### config.mk
export PLATFORM = ihp-sg13g2
export DESIGN_NAME = gt_link_init_ctrl
export DESIGN_NICKNAME = d
export VERILOG_FILES = /design/src/rtl/gt_link_init_pkg.sv /design/src/rtl/bit_sync.sv /design/src/rtl/gt_link_init_ctrl.sv
export SDC_FILE = /design/constraint.sdc
export NUM_CORES = 1
export LEC_CHECK = 0
export ABC_AREA = 1
export BUFFER_PORTS_ARGS = -buffer_cell sg13g2_buf_4
export CAP_MARGIN = 20
export CORE_MARGIN = 25
export CORE_UTILIZATION = 59
export CTS_CLUSTER_DIAMETER = 200
export DETAILED_ROUTE_END_ITERATION = 16
export GPL_ROUTABILITY_DRIVEN = 0
export PLACE_DENSITY_LB_ADDON = 0.25
export SYNTH_ARGS = -nofsm -noshare
export SYNTH_HDL_FRONTEND = slang
export SYNTH_SLANG_ARGS = --single-unit
### constraint.sdc
create_clock -name hb_gtwiz_reset_clk_freerun_buf_int -period 2.7 [get_ports hb_gtwiz_reset_clk_freerun_buf_int]
set_input_delay 0.27 -clock hb_gtwiz_reset_clk_freerun_buf_int [delete_from_list [all_inputs] [get_ports hb_gtwiz_reset_clk_freerun_buf_int]]
set_output_delay 0.27 -clock hb_gtwiz_reset_clk_freerun_buf_int [all_outputs]
set_load 0.02 [all_outputs]
### src/rtl/gt_link_init_pkg.sv
// Shared types and constants for the GT link bring-up sequencer.
// The state encoding doubles as the 4-bit state_out probe value decoded by VIO/TB.
`timescale 1ns/1ps
package gt_link_init_pkg;

    localparam int unsigned STATE_W     = 4;
    localparam int unsigned RETRY_W     = 4;
    localparam int unsigned SYNC_STAGES = 2;

    localparam logic [STATE_W-1:0] STATE_RST_ALL   = 4'd0;
    localparam logic [STATE_W-1:0] STATE_WAIT_PG   = 4'd1;
    localparam logic [STATE_W-1:0] STATE_WAIT_TX   = 4'd2;
    localparam logic [STATE_W-1:0] STATE_WAIT_RX   = 4'd3;
    localparam logic [STATE_W-1:0] STATE_WAIT_BB   = 4'd4;
    localparam logic [STATE_W-1:0] STATE_WAIT_LINK = 4'd5;
    localparam logic [STATE_W-1:0] STATE_DONE      = 4'd6;
    localparam logic [STATE_W-1:0] STATE_RETRY_ALL = 4'd7;
    localparam logic [STATE_W-1:0] STATE_RETRY_RX  = 4'd8;
    localparam logic [STATE_W-1:0] STATE_RST_RX    = 4'd9;
    localparam logic [STATE_W-1:0] STATE_FAIL      = 4'd10;

    typedef enum logic [STATE_W-1:0] {
        ST_RST_ALL   = STATE_RST_ALL,
        ST_WAIT_PG   = STATE_WAIT_PG,
        ST_WAIT_TX   = STATE_WAIT_TX,
        ST_WAIT_RX   = STATE_WAIT_RX,
        ST_WAIT_BB   = STATE_WAIT_BB,
        ST_WAIT_LINK = STATE_WAIT_LINK,
        ST_DONE      = STATE_DONE,
        ST_RETRY_ALL = STATE_RETRY_ALL,
        ST_RETRY_RX  = STATE_RETRY_RX,
        ST_RST_RX    = STATE_RST_RX,
        ST_FAIL      = STATE_FAIL
    } state_e;

    function automatic logic [RETRY_W-1:0] sat_inc(input logic [RETRY_W-1:0] v);
        return (v == '1) ? v : v + 1'b1;
    endfunction

endpackage

### src/rtl/bit_sync.sv
// Multi-flop synchroniser for a single asynchronous status bit.
`timescale 1ns/1ps
module bit_sync #(
    parameter int unsigned STAGES = 2
) (
    input  logic clk,
    input  logic rst,
    input  logic d_in,
    output logic q_out
);

    logic [STAGES-1:0] sync_q;
    logic [STAGES-1:0] sync_d;

    always_comb begin
        sync_d = {sync_q[STAGES-2:0], d_in};
    end

    always_ff @(posedge clk) begin
        if (rst) begin
            sync_q <= '0;
        end else begin
            sync_q <= sync_d;
        end
    end

    assign q_out = sync_q[STAGES-1];

endmodule

### src/rtl/gt_link_init_ctrl.sv
// Autonomous bring-up/recovery sequencer for a single-lane GT wizard: drives the wizard
// resets, watches status with timeouts and retries, and honours VIO override requests.
`timescale 1ns/1ps
module gt_link_init_ctrl
    import gt_link_init_pkg::*;
#(
    parameter int unsigned RESET_PULSE_CYC = 16,
    parameter int unsigned TIMEOUT_CYC     = 2**20,
    parameter int unsigned LINK_STABLE_CYC = 4096,
    parameter int unsigned MAX_RETRIES     = 10
) (
    input  logic               hb_gtwiz_reset_clk_freerun_buf_int,
    input  logic               hb_gtwiz_reset_all_int,
    input  logic               gtpowergood_in,
    input  logic               gtwiz_reset_tx_done_in,
    input  logic               gtwiz_reset_rx_done_in,
    input  logic               gtwiz_buffbypass_rx_done_in,
    input  logic               gtwiz_buffbypass_rx_error_in,
    input  logic               link_status_in,
    input  logic               vio_reset_all_req,
    input  logic               vio_rx_datapath_req,
    input  logic               link_down_clear,
    output logic               gtwiz_reset_all_out,
    output logic               gtwiz_reset_tx_datapath_out,
    output logic               gtwiz_reset_rx_datapath_out,
    output logic               init_done_out,
    output logic [RETRY_W-1:0] init_retry_ctr_out,
    output logic               link_down_latched_out,
    output logic [STATE_W-1:0] state_out
);

    localparam int unsigned TMR_SPAN = (TIMEOUT_CYC > RESET_PULSE_CYC) ? TIMEOUT_CYC : RESET_PULSE_CYC;
    localparam int unsigned TMR_W    = $clog2(TMR_SPAN);
    localparam int unsigned STB_W    = $clog2(LINK_STABLE_CYC + 1);

    logic clk;
    logic rst;
    assign clk = hb_gtwiz_reset_clk_freerun_buf_int;
    assign rst = hb_gtwiz_reset_all_int;

    logic pg_s, tx_done_s, rx_done_s, bb_done_s, bb_err_s;

    bit_sync #(.STAGES(SYNC_STAGES)) u_sync_pg (
        .clk(clk), .rst(rst), .d_in(gtpowergood_in), .q_out(pg_s)
    );
    bit_sync #(.STAGES(SYNC_STAGES)) u_sync_tx_done (
        .clk(clk), .rst(rst), .d_in(gtwiz_reset_tx_done_in), .q_out(tx_done_s)
    );
    bit_sync #(.STAGES(SYNC_STAGES)) u_sync_rx_done (
        .clk(clk), .rst(rst), .d_in(gtwiz_reset_rx_done_in), .q_out(rx_done_s)
    );
    bit_sync #(.STAGES(SYNC_STAGES)) u_sync_bb_done (
        .clk(clk), .rst(rst), .d_in(gtwiz_buffbypass_rx_done_in), .q_out(bb_done_s)
    );
    bit_sync #(.STAGES(SYNC_STAGES)) u_sync_bb_err (
        .clk(clk), .rst(rst), .d_in(gtwiz_buffbypass_rx_error_in), .q_out(bb_err_s)
    );

    state_e             state_q, state_d;
    logic [TMR_W-1:0]   timer_q, timer_d;
    logic [STB_W-1:0]   stab_q, stab_d;
    logic [RETRY_W-1:0] retry_q, retry_d;
    logic [RETRY_W-1:0] retry_inc;
    logic               latched_q, latched_d;
    logic               reset_all_q, reset_all_d;
    logic               reset_rx_q, reset_rx_d;
    logic               restart;
    logic               timeout;
    logic               pulse_done;
    logic               stab_last;

    assign timeout    = (timer_q == TMR_W'(TIMEOUT_CYC - 1));
    assign pulse_done = (timer_q == TMR_W'(RESET_PULSE_CYC - 1));
    assign stab_last  = (stab_q == STB_W'(LINK_STABLE_CYC - 1));
    assign retry_inc  = sat_inc(retry_q);

    always_comb begin
        state_d   = state_q;
        timer_d   = timer_q + 1'b1;
        stab_d    = '0;
        retry_d   = retry_q;
        latched_d = latched_q & ~link_down_clear;
        restart   = 1'b0;

        case (state_q)
            ST_RST_ALL:   if (pulse_done) state_d = ST_WAIT_PG;
            ST_WAIT_PG: begin
                if (pg_s)         state_d = ST_WAIT_TX;
                else if (timeout) state_d = ST_RETRY_ALL;
            end
            ST_WAIT_TX: begin
                if (tx_done_s)    state_d = ST_WAIT_RX;
                else if (timeout) state_d = ST_RETRY_ALL;
            end
            ST_WAIT_RX: begin
                if (rx_done_s)    state_d = ST_WAIT_BB;
                else if (timeout) state_d = ST_RETRY_RX;
            end
            ST_WAIT_BB: begin
                if (bb_err_s)       state_d = ST_RETRY_RX;
                else if (bb_done_s) state_d = ST_WAIT_LINK;
                else if (timeout)   state_d = ST_RETRY_RX;
            end
            ST_WAIT_LINK: begin
                if (link_status_in) stab_d = stab_q + 1'b1;
                if (link_status_in && stab_last) state_d = ST_DONE;
                else if (timeout)                state_d = ST_RETRY_RX;
            end
            ST_DONE: begin
                if (!link_status_in || bb_err_s) begin
                    latched_d = 1'b1;
                    state_d   = ST_RST_RX;
                end
            end
            ST_RETRY_ALL, ST_RETRY_RX: begin
                retry_d = retry_inc;
                if (retry_inc >= RETRY_W'(MAX_RETRIES)) state_d = ST_FAIL;
                else if (state_q == ST_RETRY_ALL)        state_d = ST_RST_ALL;
                else                                     state_d = ST_RST_RX;
            end
            ST_RST_RX:    if (pulse_done) state_d = ST_WAIT_RX;
            ST_FAIL:      state_d = ST_FAIL;
            default:      state_d = ST_RST_ALL;
        endcase

        // Overrides pre-empt any retry bookkeeping above; re-requesting the same
        // reset state restarts its pulse timer.
        if (vio_reset_all_req) begin
            state_d = ST_RST_ALL;
            retry_d = '0;
            restart = 1'b1;
        end else if (vio_rx_datapath_req && state_q != ST_RST_ALL && state_q != ST_FAIL) begin
            state_d = ST_RST_RX;
            retry_d = retry_q;
            restart = 1'b1;
        end

        if (restart || state_d != state_q) begin
            timer_d = '0;
            stab_d  = '0;
        end

        reset_all_d = (state_q == ST_RST_ALL);
        reset_rx_d  = (state_q == ST_RST_RX);
    end

    always_ff @(posedge clk) begin
        if (rst) begin
            state_q     <= ST_RST_ALL;
            timer_q     <= '0;
            stab_q      <= '0;
            retry_q     <= '0;
            latched_q   <= 1'b0;
            reset_all_q <= 1'b0;
            reset_rx_q  <= 1'b0;
        end else begin
            state_q     <= state_d;
            timer_q     <= timer_d;
            stab_q      <= stab_d;
            retry_q     <= retry_d;
            latched_q   <= latched_d;
            reset_all_q <= reset_all_d;
            reset_rx_q  <= reset_rx_d;
        end
    end

    assign gtwiz_reset_all_out         = reset_all_q;
    assign gtwiz_reset_tx_datapath_out = 1'b0;
    assign gtwiz_reset_rx_datapath_out = reset_rx_q;
    assign init_done_out               = (state_q == ST_DONE);
    assign init_retry_ctr_out          = retry_q;
    assign link_down_latched_out       = latched_q;
    assign state_out                   = state_q;

endmodule

### ihp-sg13g2_excerpts/config.mk
# Excerpt of ihp-sg13g2/config.mk
# A value set with ?= is a default, which the design's own settings replace.
export DONT_USE_CELLS += \
sg13g2_lgcp_1 \
sg13g2_sighold \
sg13g2_slgcp_1 \
sg13g2_dfrbp_2
export IO_PLACER_V ?= Metal2
export IO_PLACER_H ?= Metal3
export MIN_ROUTING_LAYER    ?= Metal2
export MAX_ROUTING_LAYER    ?= Metal5
### ihp-sg13g2_excerpts/tech.lef
# Excerpt of ihp-sg13g2/lef/sg13g2_tech.lef
LAYER Metal1
  TYPE ROUTING ;
  DIRECTION HORIZONTAL ;
  PITCH 0.42 ;
  WIDTH 0.16 ;
END Metal1
LAYER Metal2
  TYPE ROUTING ;
  DIRECTION VERTICAL ;
  PITCH 0.48 ;
  WIDTH 0.20 ;
END Metal2
LAYER Metal3
  TYPE ROUTING ;
  DIRECTION HORIZONTAL ;
  PITCH 0.42 ;
  WIDTH 0.20 ;
END Metal3
LAYER Metal4
  TYPE ROUTING ;
  DIRECTION VERTICAL ;
  PITCH 0.48 ;
  WIDTH 0.20 ;
END Metal4
LAYER Metal5
  TYPE ROUTING ;
  DIRECTION HORIZONTAL ;
  PITCH 0.42 ;
  WIDTH 0.20 ;
END Metal5
# Excerpt of ihp-sg13g2/lef/sg13g2_stdcell.lef
SITE CoreSite
  CLASS CORE ;
  SIZE 0.48 BY 3.78 ;
END CoreSite
### ihp-sg13g2_excerpts/setRC.tcl
# Excerpt of ihp-sg13g2/setRC.tcl
# kohm/um and pF/um, for estimates until the routed wires are extracted.
set_layer_rc -layer Metal2 -resistance 2.53519E-03 -capacitance 1.69121E-04
set_layer_rc -layer Metal3 -resistance 1.54329E-03 -capacitance 1.82832E-04
set_layer_rc -layer Metal4 -resistance 6.31424E-04 -capacitance 1.66454E-04
set_layer_rc -layer Metal5 -resistance 6.84051E-04 -capacitance 8.57431E-05
set_wire_rc -signal -resistance 2.07259E-03 -capacitance 1.73072E-04
set_wire_rc -clock -resistance 2.48603E-03 -capacitance 1.44812E-04
### ihp-sg13g2_excerpts/cells.lib
/* Excerpt of the cell library that the flow read, with its values unchanged. It holds, for a
   selection of cell families, the type with the most instances after synthesis of run 1. It also
   covers part of the worst setup path after synthesis of run 1. Delay tables are given for some
   arcs of that path, cut to the rows and columns near its slews and loads. Other cells, attributes
   and tables are omitted. */
/* ihp-sg13g2/lib/sg13g2_stdcell_typ_1p20V_25C.lib */
library (sg13g2_stdcell_typ_1p20V_25C) {
  delay_model : table_lookup;
  capacitive_load_unit (1,pf);
  leakage_power_unit : "1pW";
  time_unit : "1ns";
  voltage_unit : "1V";
  input_threshold_pct_fall : 50;
  input_threshold_pct_rise : 50;
  nom_temperature : 25;
  nom_voltage : 1.2;
  output_threshold_pct_fall : 50;
  output_threshold_pct_rise : 50;
  slew_lower_threshold_pct_fall : 20;
  slew_lower_threshold_pct_rise : 20;
  slew_upper_threshold_pct_fall : 80;
  slew_upper_threshold_pct_rise : 80;
  operating_conditions (sg13g2_stdcell_typ_1p20V_25C) {
    process : 1;
    temperature : 25;
    voltage : 1.2;
  }
  lu_table_template (TIMING_DELAY_7x7ds1) {
    variable_1 : input_net_transition;
    variable_2 : total_output_net_capacitance;
  }
  cell (sg13g2_a21oi_1) {
    area : 9.072;
    cell_leakage_power : 114.477;
    pin (Y) {
      direction : "output";
      function : "!((A1*A2)+B1)";
    }
    pin (A1) {
      direction : "input";
      capacitance : 0.00301392;
    }
    pin (A2) {
      direction : "input";
      capacitance : 0.00304949;
    }
    pin (B1) {
      direction : "input";
      capacitance : 0.00287829;
    }
  }
  cell (sg13g2_buf_4) {
    area : 14.5152;
    pin (X) {
      direction : "output";
      function : "A";
      timing () {
        related_pin : "A";
        timing_sense : positive_unate;
        timing_type : combinational;
        cell_fall (TIMING_DELAY_7x7ds1) {
          index_1 ("0.0186, 0.0966, 0.174");
          index_2 ("0.001, 0.0936");
          values ( \
            "0.0624446, 0.126646", \
            "0.0998451, 0.165055", \
            "0.124525, 0.191821" \
          );
        }
      }
    }
    pin (A) {
      direction : "input";
      capacitance : 0.00370215;
    }
  }
  cell (sg13g2_dfrbpq_1) {
    area : 48.9888;
    cell_leakage_power : 510.516;
    pin (Q) {
      direction : "output";
      function : "IQ";
      timing () {
        related_pin : "CLK";
        timing_sense : non_unate;
        timing_type : rising_edge;
        cell_rise (TIMING_DELAY_7x7ds1) {
          index_1 ("0.0186, 0.0966, 0.174");
          index_2 ("0.001, 0.0234");
          values ( \
            "0.156312, 0.221556", \
            "0.193883, 0.259702", \
            "0.219552, 0.28525" \
          );
        }
      }
    }
    pin (CLK) {
      direction : "input";
      capacitance : 0.00276968;
    }
    pin (D) {
      direction : "input";
      capacitance : 0.00141962;
    }
    pin (RESET_B) {
      direction : "input";
      capacitance : 0.00508666;
    }
    ff (IQ,IQN) {
      clear : "RESET_B'";
      clocked_on : "CLK";
      next_state : "D";
    }
  }
  cell (sg13g2_inv_1) {
    area : 5.4432;
    cell_leakage_power : 63.0032;
    pin (Y) {
      direction : "output";
      function : "!(A)";
    }
    pin (A) {
      direction : "input";
      capacitance : 0.00286745;
    }
  }
  cell (sg13g2_nand2_1) {
    area : 7.2576;
    cell_leakage_power : 81.2456;
    pin (Y) {
      direction : "output";
      function : "!(A*B)";
      timing () {
        related_pin : "A";
        timing_sense : negative_unate;
        timing_type : combinational;
        cell_fall (TIMING_DELAY_7x7ds1) {
          index_1 ("0.0186, 0.0966");
          index_2 ("0.001, 0.0234");
          values ( \
            "0.0301493, 0.124142", \
            "0.0529312, 0.165599" \
          );
        }
      }
      timing () {
        related_pin : "B";
        timing_sense : negative_unate;
        timing_type : combinational;
        cell_rise (TIMING_DELAY_7x7ds1) {
          index_1 ("0.0186, 0.0966");
          index_2 ("0.001, 0.0234");
          values ( \
            "0.0264791, 0.090237", \
            "0.0522366, 0.133473" \
          );
        }
      }
    }
    pin (A) {
      direction : "input";
      capacitance : 0.00288593;
    }
    pin (B) {
      direction : "input";
      capacitance : 0.00297812;
    }
  }
  cell (sg13g2_nand3_1) {
    area : 9.072;
    pin (Y) {
      direction : "output";
      function : "!(A*B*C)";
      timing () {
        related_pin : "A";
        timing_sense : negative_unate;
        timing_type : combinational;
        cell_fall (TIMING_DELAY_7x7ds1) {
          index_1 ("0.0186, 0.0966");
          index_2 ("0.001, 0.0234");
          values ( \
            "0.0439296, 0.180243", \
            "0.0694206, 0.217081" \
          );
        }
      }
    }
    pin (A) {
      direction : "input";
      capacitance : 0.00287977;
    }
    pin (B) {
      direction : "input";
      capacitance : 0.00300949;
    }
    pin (C) {
      direction : "input";
      capacitance : 0.00297917;
    }
  }
  cell (sg13g2_nor3_1) {
    area : 9.072;
    cell_leakage_power : 95.0841;
    pin (Y) {
      direction : "output";
      function : "!(A+B+C)";
    }
    pin (A) {
      direction : "input";
      capacitance : 0.00301098;
    }
    pin (B) {
      direction : "input";
      capacitance : 0.00302226;
    }
    pin (C) {
      direction : "input";
      capacitance : 0.00289876;
    }
  }
  cell (sg13g2_nor3_2) {
    area : 16.3296;
    pin (Y) {
      direction : "output";
      function : "!(A+B+C)";
      timing () {
        related_pin : "C";
        timing_sense : negative_unate;
        timing_type : combinational;
        cell_rise (TIMING_DELAY_7x7ds1) {
          index_1 ("0.0966, 0.174, 0.3294");
          index_2 ("0.001, 0.0468");
          values ( \
            "0.0695274, 0.282839", \
            "0.0837911, 0.313448", \
            "0.103388, 0.372808" \
          );
        }
      }
    }
    pin (A) {
      direction : "input";
      capacitance : 0.00575969;
    }
    pin (B) {
      direction : "input";
      capacitance : 0.0057518;
    }
    pin (C) {
      direction : "input";
      capacitance : 0.00557185;
    }
  }
}
Yosys cells after proc, flatten, opt, wreduce, memory -nomap -nowiden:

Cells that the tools add are included.

* $add $sub $neg: 3
* $lt $le $gt $ge: 1
* equal/unequal tests: 16
* mux-type cells: 21
* bitwise gates (word level): 5
* reductions and logical operators: 13

Operators with widths (count)
* $mux 4: 16
* $pmux 4 s10: 1
* $add 20x1->20 const B: 1
* $eq 20x20->1 const B: 1
* $eq 20x4->1 const B: 1
* $eq 4x3->1 const B: 4
* $eq 4x4->1 const B: 4
* $add 13x1->13 const B: 1
* $eq 13x12->1 const B: 1
* $eq 4x2->1 const B: 2
* $reduce_or 2->1: 3
* $add 4x1->4 const B: 1
* $eq 4x1->1 const B: 1
* $ge 4x4->1 const B: 1
* $logic_not 4->1: 1
* $mux 1: 4
* $ne 4x4->1: 1
* $ne 4x4->1 const B: 1
* $not 1->1: 4
* $reduce_bool 4->1: 1
* $reduce_or 4->1: 1
* $logic_and 1x1->1: 3
* $logic_or 1x1->1: 2
* $reduce_and 2->1: 1
* other kinds (2): 2

* register bits: 54
* bits of input ports: 11
* output and inout port bits: 13
* word-level logic and storage cells: 71

Logic depth before layout (Yosys ltp):

Gate-level depths: netlist of run 1.

* depth after elaboration: 10
* mapped depth: 23
* mapped depth without buffers: 22

Hierarchy:

Synthesis of run 1 repeated with hierarchy kept, for this count alone.

* cell total of the unflattened synthesis: 330
* area total of the unflattened synthesis: 5169.2 um^2

By module, submodules not included
* gt_link_init_ctrl: times used 1, cells an instance 295, area each 4461.5 um^2, seq. area each 2155.5 um^2
* bit_sync: times used 5, cells an instance 7, area each 141.5 um^2, seq. area each 98.0 um^2

Worst setup path before layout of run 1:

Ideal clock, no wire load.

* path kind: register -> register
* from: register timer_q[0]
* to: register stab_q[10]
* setup time: 0.120 ns
* arrival: 2.052 ns
* data required time: 2.580 ns
* path slack: 0.528 ns
* cell stages (with the launch flop): 17
* buffers on the path: 1
* period minus slack after synthesis: 2.172 ns
* cells stage by stage: dfrbpq_1 > nand3_1 > nor3_2 > nand4_1 > nor3_2 > nand4_1 > nor3_2 > nand4_1 > nand2_1 > nand2_1 > nand2_1 > nand2_1 > nand2_1 > nor2b_2 > nand3_1 > buf_4 > nor2b_2

* word-level cells in the longest chain between the ends: 10
* elaborated cells between the ends (all ways): 18
* those cells by class: eq/ne (3); mux (13); reduce/logical (2)

Ends and longest elaborated chain
* from (decl): line gt_link_init_ctrl.sv:60 `logic [TMR_W-1:0] timer_q, timer_d;`
* from (signal assigned): line gt_link_init_ctrl.sv:158 `timer_q <= timer_d;`
* $eq 20x20->1: line gt_link_init_ctrl.sv:72 `assign timeout = (timer_q == TMR_W'(TIMEOUT_CYC - 1));`
* $mux 4: line gt_link_init_ctrl.sv:97, gt_link_init_ctrl.sv:102, gt_link_init_ctrl.sv:107
* $mux 4: line gt_link_init_ctrl.sv:101 `else if (bb_done_s) state_d = ST_WAIT_LINK;`
* $mux 4: line gt_link_init_ctrl.sv:100 `if (bb_err_s) state_d = ST_RETRY_RX;`
* $pmux 4 s10 (*): line gt_link_init_ctrl.sv:85 `case (state_q)`
* $mux 4 (*): line gt_link_init_ctrl.sv:132 `end else if (vio_rx_datapath_req && state_q != ST_RST_ALL && state_q != ST_FAIL) begin`
* $mux 4 (*): line gt_link_init_ctrl.sv:128 `if (vio_reset_all_req) begin`
* $ne 4x4->1 (*): line gt_link_init_ctrl.sv:138 `if (restart || state_d != state_q) begin`
* $logic_or 1x1->1 (*): line gt_link_init_ctrl.sv:138
* $reduce_or 4->1 (no line) (*)
* to (signal assigned): line gt_link_init_ctrl.sv:159 `stab_q <= stab_d;`
* to (decl): line gt_link_init_ctrl.sv:61 `logic [STB_W-1:0] stab_q, stab_d;`

Mark *: on every way between the ends. The rest lies on a longest branch, timed or not.
A chain may end at the register's enable or synchronous reset.

Final worst setup path of run 1:

* from: register timer_q[0]
* to: register timer_q[13]

* word-level cells in the longest chain between the ends: 10
* elaborated cells between the ends (all ways): 19
* those cells by class: add/sub (1); eq/ne (3); mux (13); reduce/logical (2)

Ends and longest elaborated chain (line)
* $eq 20x20->1: gt_link_init_ctrl.sv:72
* $mux 4: gt_link_init_ctrl.sv:97, gt_link_init_ctrl.sv:102, gt_link_init_ctrl.sv:107
* $mux 4: gt_link_init_ctrl.sv:101
* $mux 4: gt_link_init_ctrl.sv:100
* $pmux 4 s10: gt_link_init_ctrl.sv:85
* $mux 4: gt_link_init_ctrl.sv:132
* $mux 4: gt_link_init_ctrl.sv:128
* $ne 4x4->1: gt_link_init_ctrl.sv:138
* $logic_or 1x1->1: gt_link_init_ctrl.sv:138
* $reduce_or 2->1 (no line)

Several ways; a longest one is shown, not always the timed one.

The excerpt's cells in the synthesized netlist of run 1:

Cells by type
* dfrbpq_1: count 54, area 2645.4 um^2
* nand2_1: count 48, area 348.4 um^2
* inv_1: count 45, area 244.9 um^2
* nor3_1: count 34, area 308.4 um^2
* a21oi_1: count 23, area 208.7 um^2
* nand3_1: count 8, area 72.6 um^2
* nor3_2: count 4, area 65.3 um^2
* buf_4: count 1, area 14.5 um^2
* other types (17): count 115, area 1181.1 um^2
* total: count 332, area 5089.4 um^2

Cell delays on the worst setup path before layout of run 1:

Ideal clock, no wire load.

* path kind: register -> register
* launch clock arrival: 0.0000 ns

Arcs
* dfrbpq_1: timing arc CLK to Q, edges rise to rise, input slew 0.0000 ns, load capacitance 0.0145 pF, arc delay 0.1865 ns
* nand3_1: timing arc A to Y, edges rise to fall, input slew 0.0688 ns, load capacitance 0.0163 pF, arc delay 0.1584 ns
* nor3_2: timing arc C to Y, edges fall to rise, input slew 0.1588 ns, load capacitance 0.0110 pF, arc delay 0.1304 ns
* nand4_1: timing arc A to Y, edges rise to fall, input slew 0.1232 ns, load capacitance 0.0133 pF, arc delay 0.1949 ns
* nor3_2: timing arc C to Y, edges fall to rise, input slew 0.1884 ns, load capacitance 0.0110 pF, arc delay 0.1366 ns
* nand4_1: timing arc A to Y, edges rise to fall, input slew 0.1272 ns, load capacitance 0.0133 pF, arc delay 0.1963 ns
* nor3_2: timing arc C to Y, edges fall to rise, input slew 0.1890 ns, load capacitance 0.0109 pF, arc delay 0.1363 ns
* nand4_1: timing arc A to Y, edges rise to fall, input slew 0.1269 ns, load capacitance 0.0171 pF, arc delay 0.2284 ns
* nand2_1: timing arc A to Y, edges fall to rise, input slew 0.2258 ns, load capacitance 0.0031 pF, arc delay 0.0700 ns
* nand2_1: timing arc B to Y, edges rise to fall, input slew 0.0590 ns, load capacitance 0.0029 pF, arc delay 0.0561 ns
* nand2_1: timing arc B to Y, edges fall to rise, input slew 0.0332 ns, load capacitance 0.0058 pF, arc delay 0.0458 ns
* nand2_1: timing arc A to Y, edges rise to fall, input slew 0.0397 ns, load capacitance 0.0057 pF, arc delay 0.0570 ns
* nand2_1: timing arc A to Y, edges fall to rise, input slew 0.0480 ns, load capacitance 0.0027 pF, arc delay 0.0362 ns
* nor2b_2: timing arc B_N to Y, edges rise to rise, input slew 0.0463 ns, load capacitance 0.0058 pF, arc delay 0.1064 ns
* nand3_1: timing arc A to Y, edges rise to fall, input slew 0.0474 ns, load capacitance 0.0121 pF, arc delay 0.1229 ns
* buf_4: timing arc A to X, edges fall to fall, input slew 0.1247 ns, load capacitance 0.0552 pF, arc delay 0.1474 ns
* nor2b_2: timing arc A to Y, edges fall to rise, input slew 0.0583 ns, load capacitance 0.0014 pF, arc delay 0.0425 ns

* arrival: 2.0520 ns
* data required time: 2.5804 ns
* path slack: 0.5284 ns

==> results of run 1 <==
-- worst max-delay path by stage --
stage	cells after the start	end	start	slack, ns
after floorplan	16	stab_q[10]	timer_q[0]	0.53
after global placement	16	stab_q[0]	timer_q[0]	0.13
after detailed placement	17	timer_q[12]	timer_q[0]	0.03
after CTS	17	stab_q[2]	timer_q[0]	0.009
after global routing	17	timer_q[14]	timer_q[0]	-0.004
final	19	timer_q[13]	timer_q[0]	0.23
-- power by group --
group / switching (mW) / total [mW] / internal, mW
sequential: 0.00253 / 1.09 / 1.09
combinational: 0.0208 / 0.0346 / 0.0138
clock: 0.163 / 0.288 / 0.125
-- layout by cell type (no fill, tap or decap), types with 8 or more instances in the layout --
master / instances
buf_1: 11
tiehi: 54
nor2b_2: 13
nor2_1: 21
buf_4: 33
dfrbpq_1: 54
a21oi_1: 23
nand4_1: 8
inv_1: 47
nand3_1: 8
nand2_1: 47
nor2b_1: 19
xnor2_1: 16
nor3_1: 33
-- through the flow --
| stage | setup WS (ns) | instances | util, % |
|---|---|---|---|
| global placement | 0.135 | 408 | 69.3 |
| finish | 0.226 | 427 | 72.2 |
| detailed placement | 0.0284 | 408 | 69.3 |
| floorplan | 0.528 | 385 | - |
| global route | -0.00393 | 427 | 72.2 |
| CTS | 0.00923 | 419 | 71.0 |
-- per-layer routing --
layer   part of all wire, %  GRT usage, %  up-vias
Metal2                   54          15.8      982
Metal4                  5.0        0.0232        2
Metal5                 0.17             0        -
Metal1                    -             -     1247
Metal3                   40          8.75       69
-- layout make-up --
class                           count  area, µm²
Clock buffer                        9        131
Clock inverter                      2       10.9
Fill cell                         403       2330
Inverter                           45        245
Multi-Input combinational cell    223       2140
Sequential cell                    54       2650
Tie cell                           55        399
Timing Repair Buffer               39        464
-- flip-flops by register name (all words and copies together) (netlist names), 2 cells and up --
signal                 cells
timer_q                   20
stab_q                    13
init_retry_ctr_out         4
u_sync_pg.sync_q           2
u_sync_bb_err.sync_q       2
u_sync_tx_done.sync_q      2
u_sync_bb_done.sync_q      2
state_out                  4
u_sync_rx_done.sync_q      2
-- critical path, cell delays in order, from the launching register on --
cell and delay [ns]:
dfrbpq_1 0.22, nand3_1 0.21, nor3_2 0.16, nand4_1 0.14
buf_2 0.11, nor3_2 0.12, nand4_1 0.19, nor3_2 0.15
nand4_1 0.17, buf_4 0.13, nand2_1 0.04, nand2_1 0.05
nand2_1 0.05, nand2_1 0.07, nand3_1 0.05, nand2_1 0.08
nor2b_2 0.07, inv_1 0.10, buf_2 0.14, nor3_1 0.10
-- cell families (layout without fill, tap and decap cells) --
kind of cell | after synthesis | after routing | share of synthesized area, %
AO/OA/AOI/OAI | 31 | 31 | 5.56
XOR/XNOR | 22 | 22 | 6.27
buffers and inverters | 53 | 95 | 6.10
flip-flops | 54 | 54 | 52.0
other | 2 | 55 | 0.285
AND/OR/NAND/NOR | 170 | 170 | 29.8
-- repair_timing --
| action | CTS | global route |
|---|---|---|
| endpoints found under the hold margin | 0 | 0 |
| hold buffers | 0 | 0 |
| setup buffers | 0 | 8 |
| resized for setup | 0 | 9 |
| setup endpoints to repair | 0 | 33 |
==> impl_summary.md, run 1 <==
Outcome
The run finished with clean final reports.

Yosys
The share of the synthesized area in the top cell type is between 50 and 60%. Summing the sequential cell areas from Yosys gives 52.0% of the chip area. Of all cell types, the one taking the most synthesized area is dfrbpq_1.

The flip-flop and latch count after synthesis is 54. The total of warnings raised by yosys is 1. By instance count, the leading cell after synthesis is dfrbpq_1. The commonest cells after synthesis are dfrbpq_1, nand2_1, inv_1.

After synthesis, the cell types taking the most area are dfrbpq_1, nand2_1, nor3_1. The cell count after synthesis is 332. The combined area of all synthesized cells is 0.00509 mm². The primary flip-flop cell chosen by synthesis mapping is dfrbpq_1.

In this run, distinct cell masters in the synthesized netlist total 25. A synthesized cell averages roughly 15 µm².

Timing
For the final database, setup skew stands at 0.00410 ns. The fmax is 404 MHz. The transition at the pin with the smallest max-transition slack is 0.378 ns. The post-route worst hold slack is 0.185 ns. The final number of setup-violating endpoints is 0. The number of hold violations in the final report came to 0. The max-fanout violation count is 0. The worst path uses 91.6% of the clock period.

The clock period could shrink to ~2.5 ns. The aggregate negative setup slack is 0 ns. The relative slew slack is between 80% and 90%. The number of pins exceeding their max-slew limit in the final report was 0.

GRT
The largest net degree at the start of global routing is 9. The number of global-route vias before repair is ~2300. The first global-routing pass estimated ~14000 µm of wire. The total congestion overflow is 0. The overall fraction of global-route tracks in use is 5.94%. The initial antenna violation count is 0.

Power and ir drop
Summed over all cells, the static leakage comes to 170 nW. In this run the power density over the cells is between 200 and 250 mW/mm². The largest vdd supply drop is between 1 and 1.5 mV. Summing internal, switching and leakage power gives 1.41 mW.

Min path
The capture endpoint of the worst hold path is u_sync_pg.sync_q[0]. Along the worst hold path, the cell count comes to 2. The path class of the tightest hold or removal check is primary input to flip-flop. The startpoint of the worst hold path is gtpowergood_in.

Clock network
The total number of clock tree sinks is 54. TritonCTS built the clock tree. TritonCTS created 9 clock buffers. The insertion delay of the later-clocked pin in the worst-skew pair is around 0.23 ns. The clock-pin slew of the registers on the worst-case setup and hold paths is 0.05 ns. The cell at the root of the clock tree is buf_4. The H-tree was split into 3 levels. The maximum buffer depth of the clock tree is 2.

Finish
At the end of the flow, the number of nets in the layout was 438. 0 antenna diodes ended up in the layout. After routing the design area is between 0.006 and 0.007 mm². The post-route netlist has 13.3% of its cells at a drive strength greater than 1. Relative to the synthesized area, the layout overhead comes to 18.5%.

Placement
The number of I/O port buffers is 22. The placed instances occupy a cell area of 0.00579 mm². The post-DP HPWL is 6460 µm.

Detailed routing
The Metal2 wire length is 4410 µm. After detailed routing, the number of vias per cell comes to 5.39. The final routed wirelength across all metal layers is 8110 µm.

The number of violations reported at the end of detailed-routing iteration 0 is around 240. Wire segments on Metal4 add up to around 400 µm in the final route. The detailed-route via count is 2300. In the detailed route, the total length drawn on Metal3 is 3280 µm. Before antenna repair, the detailed router went through 4 iterations. The number of remaining DRC errors is 0. After detailed routing, the average wire length per cell comes to 19.0 µm.

The remaining antenna violation count is 0.

Worst setup path
The worst reg2reg path depth is 19. STA puts the critical path data arrival time at about 2.6 ns. The startpoint type of the worst setup path is a flip-flop. The category of the worst setup path capture point is a flip-flop.

The worst register-to-register path begins at timer_q[0]. The start-to-end type of the worst setup path is flip-flop to flip-flop. The worst-path maximum fanout is 8. At the worst endpoint, the required time is roughly 2.8 ns. The endpoint identified for the worst register-to-register timing path is timer_q[13]. Setup slack on the worst reg-to-reg path comes out at 0.23 ns.

Die
The number of tap cells added at floorplan is 0. The standard cell core area is around 0.0084 mm². After floorplanning, the core was divided into 24 placement rows. The die width is 143 µm.

The initial utilization of the core area, before any placement, comes to 60.9%. The die covers 0.0204 mm². 24 I/O pins were placed.

The die is 143 µm tall.

Job
The tool flagged a number of max-cap violations equal to 0.
Power figures use the tool's default switching activity.
==> inputs of run 2 (changes only) <==
CORE_UTILIZATION = 61   (was 59)
CTS_BUF_LIST = sg13g2_buf_8   (was not set)
==> impl_summary.md, run 2 (synthesis gave the netlist of run 1 again) <==
Outcome
The run finished with clean final reports.

Timing
The number of pins exceeding their max-slew limit in the final report is 0 (unchanged). The time the final worst path needs with I/O delays and setup is 2.58 ns (+0.104 ns). The relative slew slack is 85.6% (+0.68 points). The final number of setup-violating endpoints is 0 (unchanged). The transition at the pin with the smallest max-transition slack came to 0.361 ns (-0.0172 ns). The setup skew after layout is 0.00313 ns (-0.000968 ns). The number of hold violations in the final report was 0 (unchanged).

The max-fanout violation count is 0 (unchanged). The fmax is 388 MHz (-4.0%). The period utilization is 95.5% (+3.9 points).

Worst setup path
Traced cell by cell, the critical path runs through nand3_1, nor3_2, nand4_1, nor3_2, nand4_1, nor3_2, nand4_1, buf_4, nand2_1, a21oi_1, o21ai_1, nand2_1, nor2_2, inv_1, buf_2, nor3_1. The slowest stage of the critical path is the nand4_1 cell. The endpoint identified for the worst register-to-register timing path is timer_q[11]. The kind of cell with the highest combined delay on the critical path is simple AND/OR/NAND/NOR gates. The arrival time at the worst endpoint is 2.61 ns (+0.04 ns). The buffers plus inverters on the worst setup path is 3 (-1). The startpoint identified for the worst register-to-register timing path is timer_q[0]. The category of the worst setup path capture point is a flip-flop.

The source of the critical timing path is timer_q[0]. The setup slack on the worst flop-to-flop path was 0.12 ns (-0.10 ns). The worst reg2reg path depth was 16 (-3). The most critical setup path has its endpoint at timer_q[11]. The worst setup path is launched from a flip-flop. The biggest cell delay along the critical path was 0.24 ns (+0.02 ns). The worst-path maximum fanout is 7 (-1).

The endpoint required time on the critical path came to 2.73 ns (-0.07 ns). The start-to-end type of the worst setup path is flip-flop to flip-flop. The critical path depth is 16 (-3).

Die
The number of top-level pins is 24 (unchanged). The standard cell core area is 0.00789 mm² (-5.7%). The effective utilization at floorplan was 64.5% (+3.7 points). The total number of placement rows came to 23 (-4.2%).

The die width is 141 µm (-1.1%). The die outline area is 0.0200 mm² (-2.1%). The number of tap cells added at floorplan is 0 (unchanged). The vertical extent of the die was 141 µm (-1.1%).

Placement
The number of I/O port buffers is 22 (unchanged). The post-DP HPWL is 6300 µm (-2.4%). The cell total after placement was 408 (unchanged).

GRT
The number of global-route vias before repair is 2289 (-0.82%). The initial antenna violation count came to 0 (unchanged). The total congestion overflow is 0 (unchanged). The Metal4 track utilization from global routing is 0.0700% (+0.047 points). The largest net degree at the start of global routing came to 9 (unchanged).

The most used routing layer is Metal2. The Metal3 capacity usage during global routing is 8.96% (+0.20 points). The overall fraction of global-route tracks in use came to 5.92% (-0.027 points). The Metal2 routing resource usage after global routing is 15.4% (-0.42 points). The wire length of the first global-routing pass was 13300 µm (-1.9%).

Detailed routing
The vias per cell was 5.41 (+0.39%). The number of remaining DRC errors was 0 (unchanged). The total iterations of the first detailed-routing run is 4 (unchanged). The remaining antenna violation count is 0 (unchanged).

The number of violations reported at the end of detailed-routing iteration 0 is 177 (-27%). The per-cell routed wire length came to 19.1 µm (+0.87%). The detailed-route via count came to 2336 (+1.6%).

The final routed wirelength across all metal layers came to 8270 µm (+2.0%).

Job
The total of max-cap violations is 0 (unchanged).

Clock network
The maximum buffer depth of the clock tree is 2 (unchanged). The number of buffers inserted by hold repair at cts came to 0 (unchanged). The clock-pin slew of the registers on the worst-case setup and hold paths was 0.03 ns (-0.02 ns). The total number of clock tree sinks was 54 (unchanged). The cell at the root of the clock tree is buf_8. The CTS H-tree depth is 3 (unchanged). The number of CTS-inserted buffers is 9 (unchanged). The insertion delay of the later-clocked pin in the worst-skew pair is 0.17 ns (-0.06 ns).

TritonCTS built the clock tree.

Finish
The non-filler instance count after layout is 432 (+1.2%). The flip-flop count of the largest register after layout is 20 (unchanged). The final-stage net count is 443 (+1.1%).

The number of antenna cells inserted is 0 (unchanged). In the layout the commonest cells are dfrbpq_1, tiehi, nand2_1. The register with the most flip-flops is timer_q. In the final layout, the registers with the most flip-flops are timer_q: 20 flops, stab_q: 13 flops. The share of layout cells above drive strength 1 is 13.4% (+0.077 points). Relative to the synthesized area, the layout overhead comes to 20.9%.

Power and ir drop
The power density normalized to cell area came to 254 mW/mm² (+8.4%). The largest vdd supply drop is 3.52 mV (+150%). The leakage dissipation is 144 nW (-16%). The final total power was 1.56 mW (+11%).

Min path
The path class of the tightest hold or removal check is primary input to flip-flop.
-- run 2: what timing repair did --
| item | CTS | global route |
|---|---|---|
| setup endpoints to repair | 0 | 33 |
| gates resized for setup | 0 | 7 |
| setup buffers | 0 | 13 |
-- run 2: layer usage --
metal,vias up,routed length (µm)
Metal5,-,4
Metal4,2,386
Metal3,84,3510
Metal2,995,4370
Metal1,1255,-
-- run 2: area by class of cell --
class	count	area [µm²]
Multi-Input combinational cell	223	2140
Clock buffer	9	212
Tie cell	55	399
Inverter	45	247
Timing Repair Buffer	44	495
Fill cell	329	1730
Clock inverter	2	10.9
Sequential cell	54	2650
-- run 2: worst register-to-register path, stage by stage (launching register included) --
cell      delay, ns
dfrbpq_1       0.21
nand3_1        0.18
nor3_2         0.16
nand4_1        0.22
nor3_2         0.18
nand4_1        0.24
nor3_2         0.18
nand4_1        0.19
buf_4          0.13
nand2_1        0.04
a21oi_1        0.09
o21ai_1        0.11
nand2_1        0.07
nor2_2         0.06
inv_1          0.11
buf_2          0.14
nor3_1         0.13
-- run 2: worst min-delay path by stage --
| stage | startpoint | end | slack, ns | cells past startpoint |
|---|---|---|---|---|
| floorplan | u_sync_bb_done.sync_q[0] | u_sync_bb_done.sync_q[1] | 0.25 | 1 |
| global placement | u_sync_pg.sync_q[0] | u_sync_pg.sync_q[1] | 0.25 | 1 |
| detailed placement | u_sync_bb_done.sync_q[0] | u_sync_bb_done.sync_q[1] | 0.25 | 1 |
| CTS | hb_gtwiz_reset_all_int | link_down_latched_out | 0.22 | 2 |
| global route | hb_gtwiz_reset_all_int | gtwiz_reset_all_out | 0.23 | 2 |
| finish | hb_gtwiz_reset_all_int | link_down_latched_out | 0.23 | 2 |
-- run 2: report_power, final --
part	switching [mW]	internal, mW	total [mW]
logic	0.0207	0.0141	0.0348
registers	0.00255	1.09	1.09
clock network	0.186	0.247	0.433
total	0.209	1.35	1.56
-- run 2: stage by stage --
step	TNS [ns]	utilization [%]	hold slack [ns]	setup WS (ns)	instance area, µm²
finish	0	78.0	0.234	0.122	6150
global route	-1.59	78.0	0.226	-0.0961	6150
CTS	0	76.4	0.224	0.0164	6020
detailed placement	0	73.5	0.252	0.0306	5800
global placement	0	73.5	0.248	0.110	5800
floorplan	0	-	0.246	0.528	5470
==> inputs of run 3 (changes only) <==
CORE_UTILIZATION = 40   (was 61)
==> impl_summary.md, run 3 (synthesis gave the netlist of run 1 again) <==
Outcome
The flow ran to the end, and the final reports show no timing, DRC or antenna violations.

Die
The total number of placement rows was 29 (+26%). The number of tap cells added at floorplan came to 0 (unchanged). The standard cell core area came to 0.0123 mm² (+56%). The vertical extent of the die is 163 µm (+15%). The die width came to 163 µm (+15%). The die outline area was 0.0265 mm² (+33%). The number of top-level pins is 24 (unchanged).

The effective utilization at floorplan came to 41.3% (-23 points).

Finish
The largest registers in the layout are timer_q: 20 flops, stab_q: 13 flops. The final-layout fill cell count is 738 (+120%). The flip-flop count of the largest register after layout came to 20 (unchanged).

The non-filler instance count after layout is 427 (-1.2%). The register with the most flip-flops is timer_q. The utilization after layout was 49.7% (-28 points). The number of antenna cells inserted is 0 (unchanged). The final-stage net count is 438 (-1.1%). From synthesis to final layout, the design area changed by 20.3%. The area occupied by multi-input gates is 0.00214 mm² (-0.34%). The share of layout cells above drive strength 1 is 13.8% (+0.39 points).

The register cell area after layout is 0.00265 mm² (unchanged). The final non-filler cell area was 0.00612 mm² (-0.50%). The library cells used most frequently in the layout, excluding fill and tap cells, are dfrbpq_1, tiehi, nand2_1.

Min path
The worst min-delay path class is primary input to flip-flop. The startpoint of the worst hold path is hb_gtwiz_reset_all_int. The worst hold path stage count is 2 (unchanged).

The capture endpoint of the worst hold path is gtwiz_reset_all_out.

Clock network
TritonCTS built the clock tree. The CTS H-tree depth is 3 (unchanged). The number of CTS-inserted buffers is 9 (unchanged). The total number of clock tree sinks is 54 (unchanged). The cell at the root of the clock tree is buf_8. The maximum buffer depth of the clock tree is 2 (unchanged).

The number of buffers inserted by hold repair at cts was 0 (unchanged). The clock-pin slew of the registers on the worst-case setup and hold paths is 0.03 ns (about the same). The insertion delay of the later-clocked pin in the worst-skew pair is 0.18 ns (about the same).

GRT
The number of global-route vias before repair is 2291 (+0.087%). The largest net degree at the start of global routing came to 9 (unchanged). The total congestion overflow came to 0 (unchanged). The initial antenna violation count is 0 (unchanged).

The overall fraction of global-route tracks in use was 4.49% (-1.4 points). The wire length of the first global-routing pass was 13400 µm (+0.49%).

Worst setup path
The worst reg2reg path depth is 17 (+1). The startpoint type of the worst setup path is a flip-flop. The endpoint required time on the critical path is 2.73 ns (about the same). The startpoint of the most critical register-to-register path is timer_q[0]. The endpoint identified for the worst register-to-register timing path is timer_q[2].

The arrival time at the worst endpoint was 2.46 ns (-0.15 ns). The category of the worst setup path capture point is a flip-flop. By startpoint and endpoint, the worst setup path is classified as flip-flop to flip-flop. The worst-path maximum fanout is 8 (+1).

The setup slack on the worst flop-to-flop path came to 0.27 ns (+0.15 ns).

Detailed routing
The total iterations of the first detailed-routing run is 4 (unchanged). The per-cell routed wire length came to 19.3 µm (+0.82%). The final routed wirelength across all metal layers is 8240 µm (-0.35%). The number of remaining DRC errors is 0 (unchanged).

The detailed-route via count is 2250 (-3.7%). The vias per cell is 5.27 (-2.6%). The number of violations reported at the end of detailed-routing iteration 0 is 112 (-37%). The remaining antenna violation count is 0 (unchanged).

Timing
The aggregate negative setup slack is 0 ns (unchanged). The max-fanout violation count is 0 (unchanged). The fmax is 412 MHz (+6.2%). The period utilization is 89.9% (-5.6 points). The number of pins exceeding their max-slew limit in the final report came to 0 (unchanged). Setup repair after global routing left no endpoint under its margin. The transition at the pin with the smallest max-transition slack is 0.374 ns (+0.0127 ns).

The relative slew slack was 85.1% (-0.51 points). The number of hold violations in the final report is 0 (unchanged). The final number of setup-violating endpoints is 0 (unchanged). The time the final worst path needs with I/O delays and setup is 2.43 ns (-0.151 ns). The final worst setup slack is 0.272 ns (+0.151 ns).

The setup skew after layout is 0.00358 ns (+0.000454 ns).

Power and ir drop
The largest vdd supply drop is 2.57 mV (-27%). The leakage dissipation came to 410 nW (+190%). The power density normalized to cell area is 256 mW/mm² (+0.89%).

Placement
The post-DP HPWL is 6520 µm (+3.5%). The number of I/O port buffers is 22 (unchanged). The cell total after placement was 411 (+0.74%).

The instance area at placement is 0.00583 mm² (+0.59%). The post-placement worst setup slack is 0.137 ns (+0.106 ns).

Job
The total of max-cap violations came to 0 (unchanged).
==> run 3: repair_timing <==
item | CTS | global route
resized for setup | 0 | 8
setup buffers | 0 | 5
setup endpoints to repair | 0 | 30
==> run 3: worst max-delay path, cell delays in order, from the launching register on <==
cell	delay, ns
dfrbpq_1	0.21
nand3_1	0.13
nor3_2	0.14
nand4_1	0.24
nor3_2	0.16
nand4_1	0.14
buf_2	0.11
nor3_2	0.12
nand4_1	0.11
buf_1	0.15
nand2_1	0.05
a21oi_1	0.08
o21ai_1	0.11
nand2_1	0.08
nor2_2	0.07
inv_1	0.12
buf_4	0.12
nor3_1	0.12
==> run 3: worst max path at each step <==
stage          cells past startpoint  slack (ns)  startpoint          to
3_5_place_dp                      23        0.14   stab_q[0]   stab_q[1]
6_report                          17        0.27  timer_q[0]  timer_q[2]
2_1_floorplan                     16        0.53  timer_q[0]  stab_q[10]
5_1_grt                           23       0.008   stab_q[0]   stab_q[1]
4_1_cts                           23        0.12   stab_q[0]   stab_q[1]
3_3_place_gp                      16        0.19  timer_q[1]   stab_q[0]
==> run 3: report_power, final <==
group	switching [mW]	internal [mW]
logic	0.0205	0.0148
registers	0.00232	1.09
clock network	0.191	0.248
total	0.214	1.35
==> run 3: layer usage <==
layer / up-vias / wire [µm] / track usage (%)
Metal5: - / 0 / 0
Metal4: 0 / 271 / 0.0517
Metal3: 56 / 3320 / 6.88
Metal2: 953 / 4650 / 11.6
Metal1: 1241 / - / -
==> run 3: final cells by class <==
cell class | instances | area share (%)
repair buffers | 39 | 7.70
inverters | 45 | 4.03
clock buffers | 9 | 3.47
clock inverters | 2 | 0.178
multi-input cells | 223 | 34.9
tie cells | 55 | 6.52
flip-flops and latches | 54 | 43.2
==> run 3: through the flow <==
stage | hold WS [ns] | power [mW]
floorplan | 0.246 | 1.12
global route | 0.218 | 1.62
finish | 0.239 | 1.57
global placement | 0.247 | 1.14
detailed placement | 0.248 | 1.14
CTS | 0.228 | 1.58
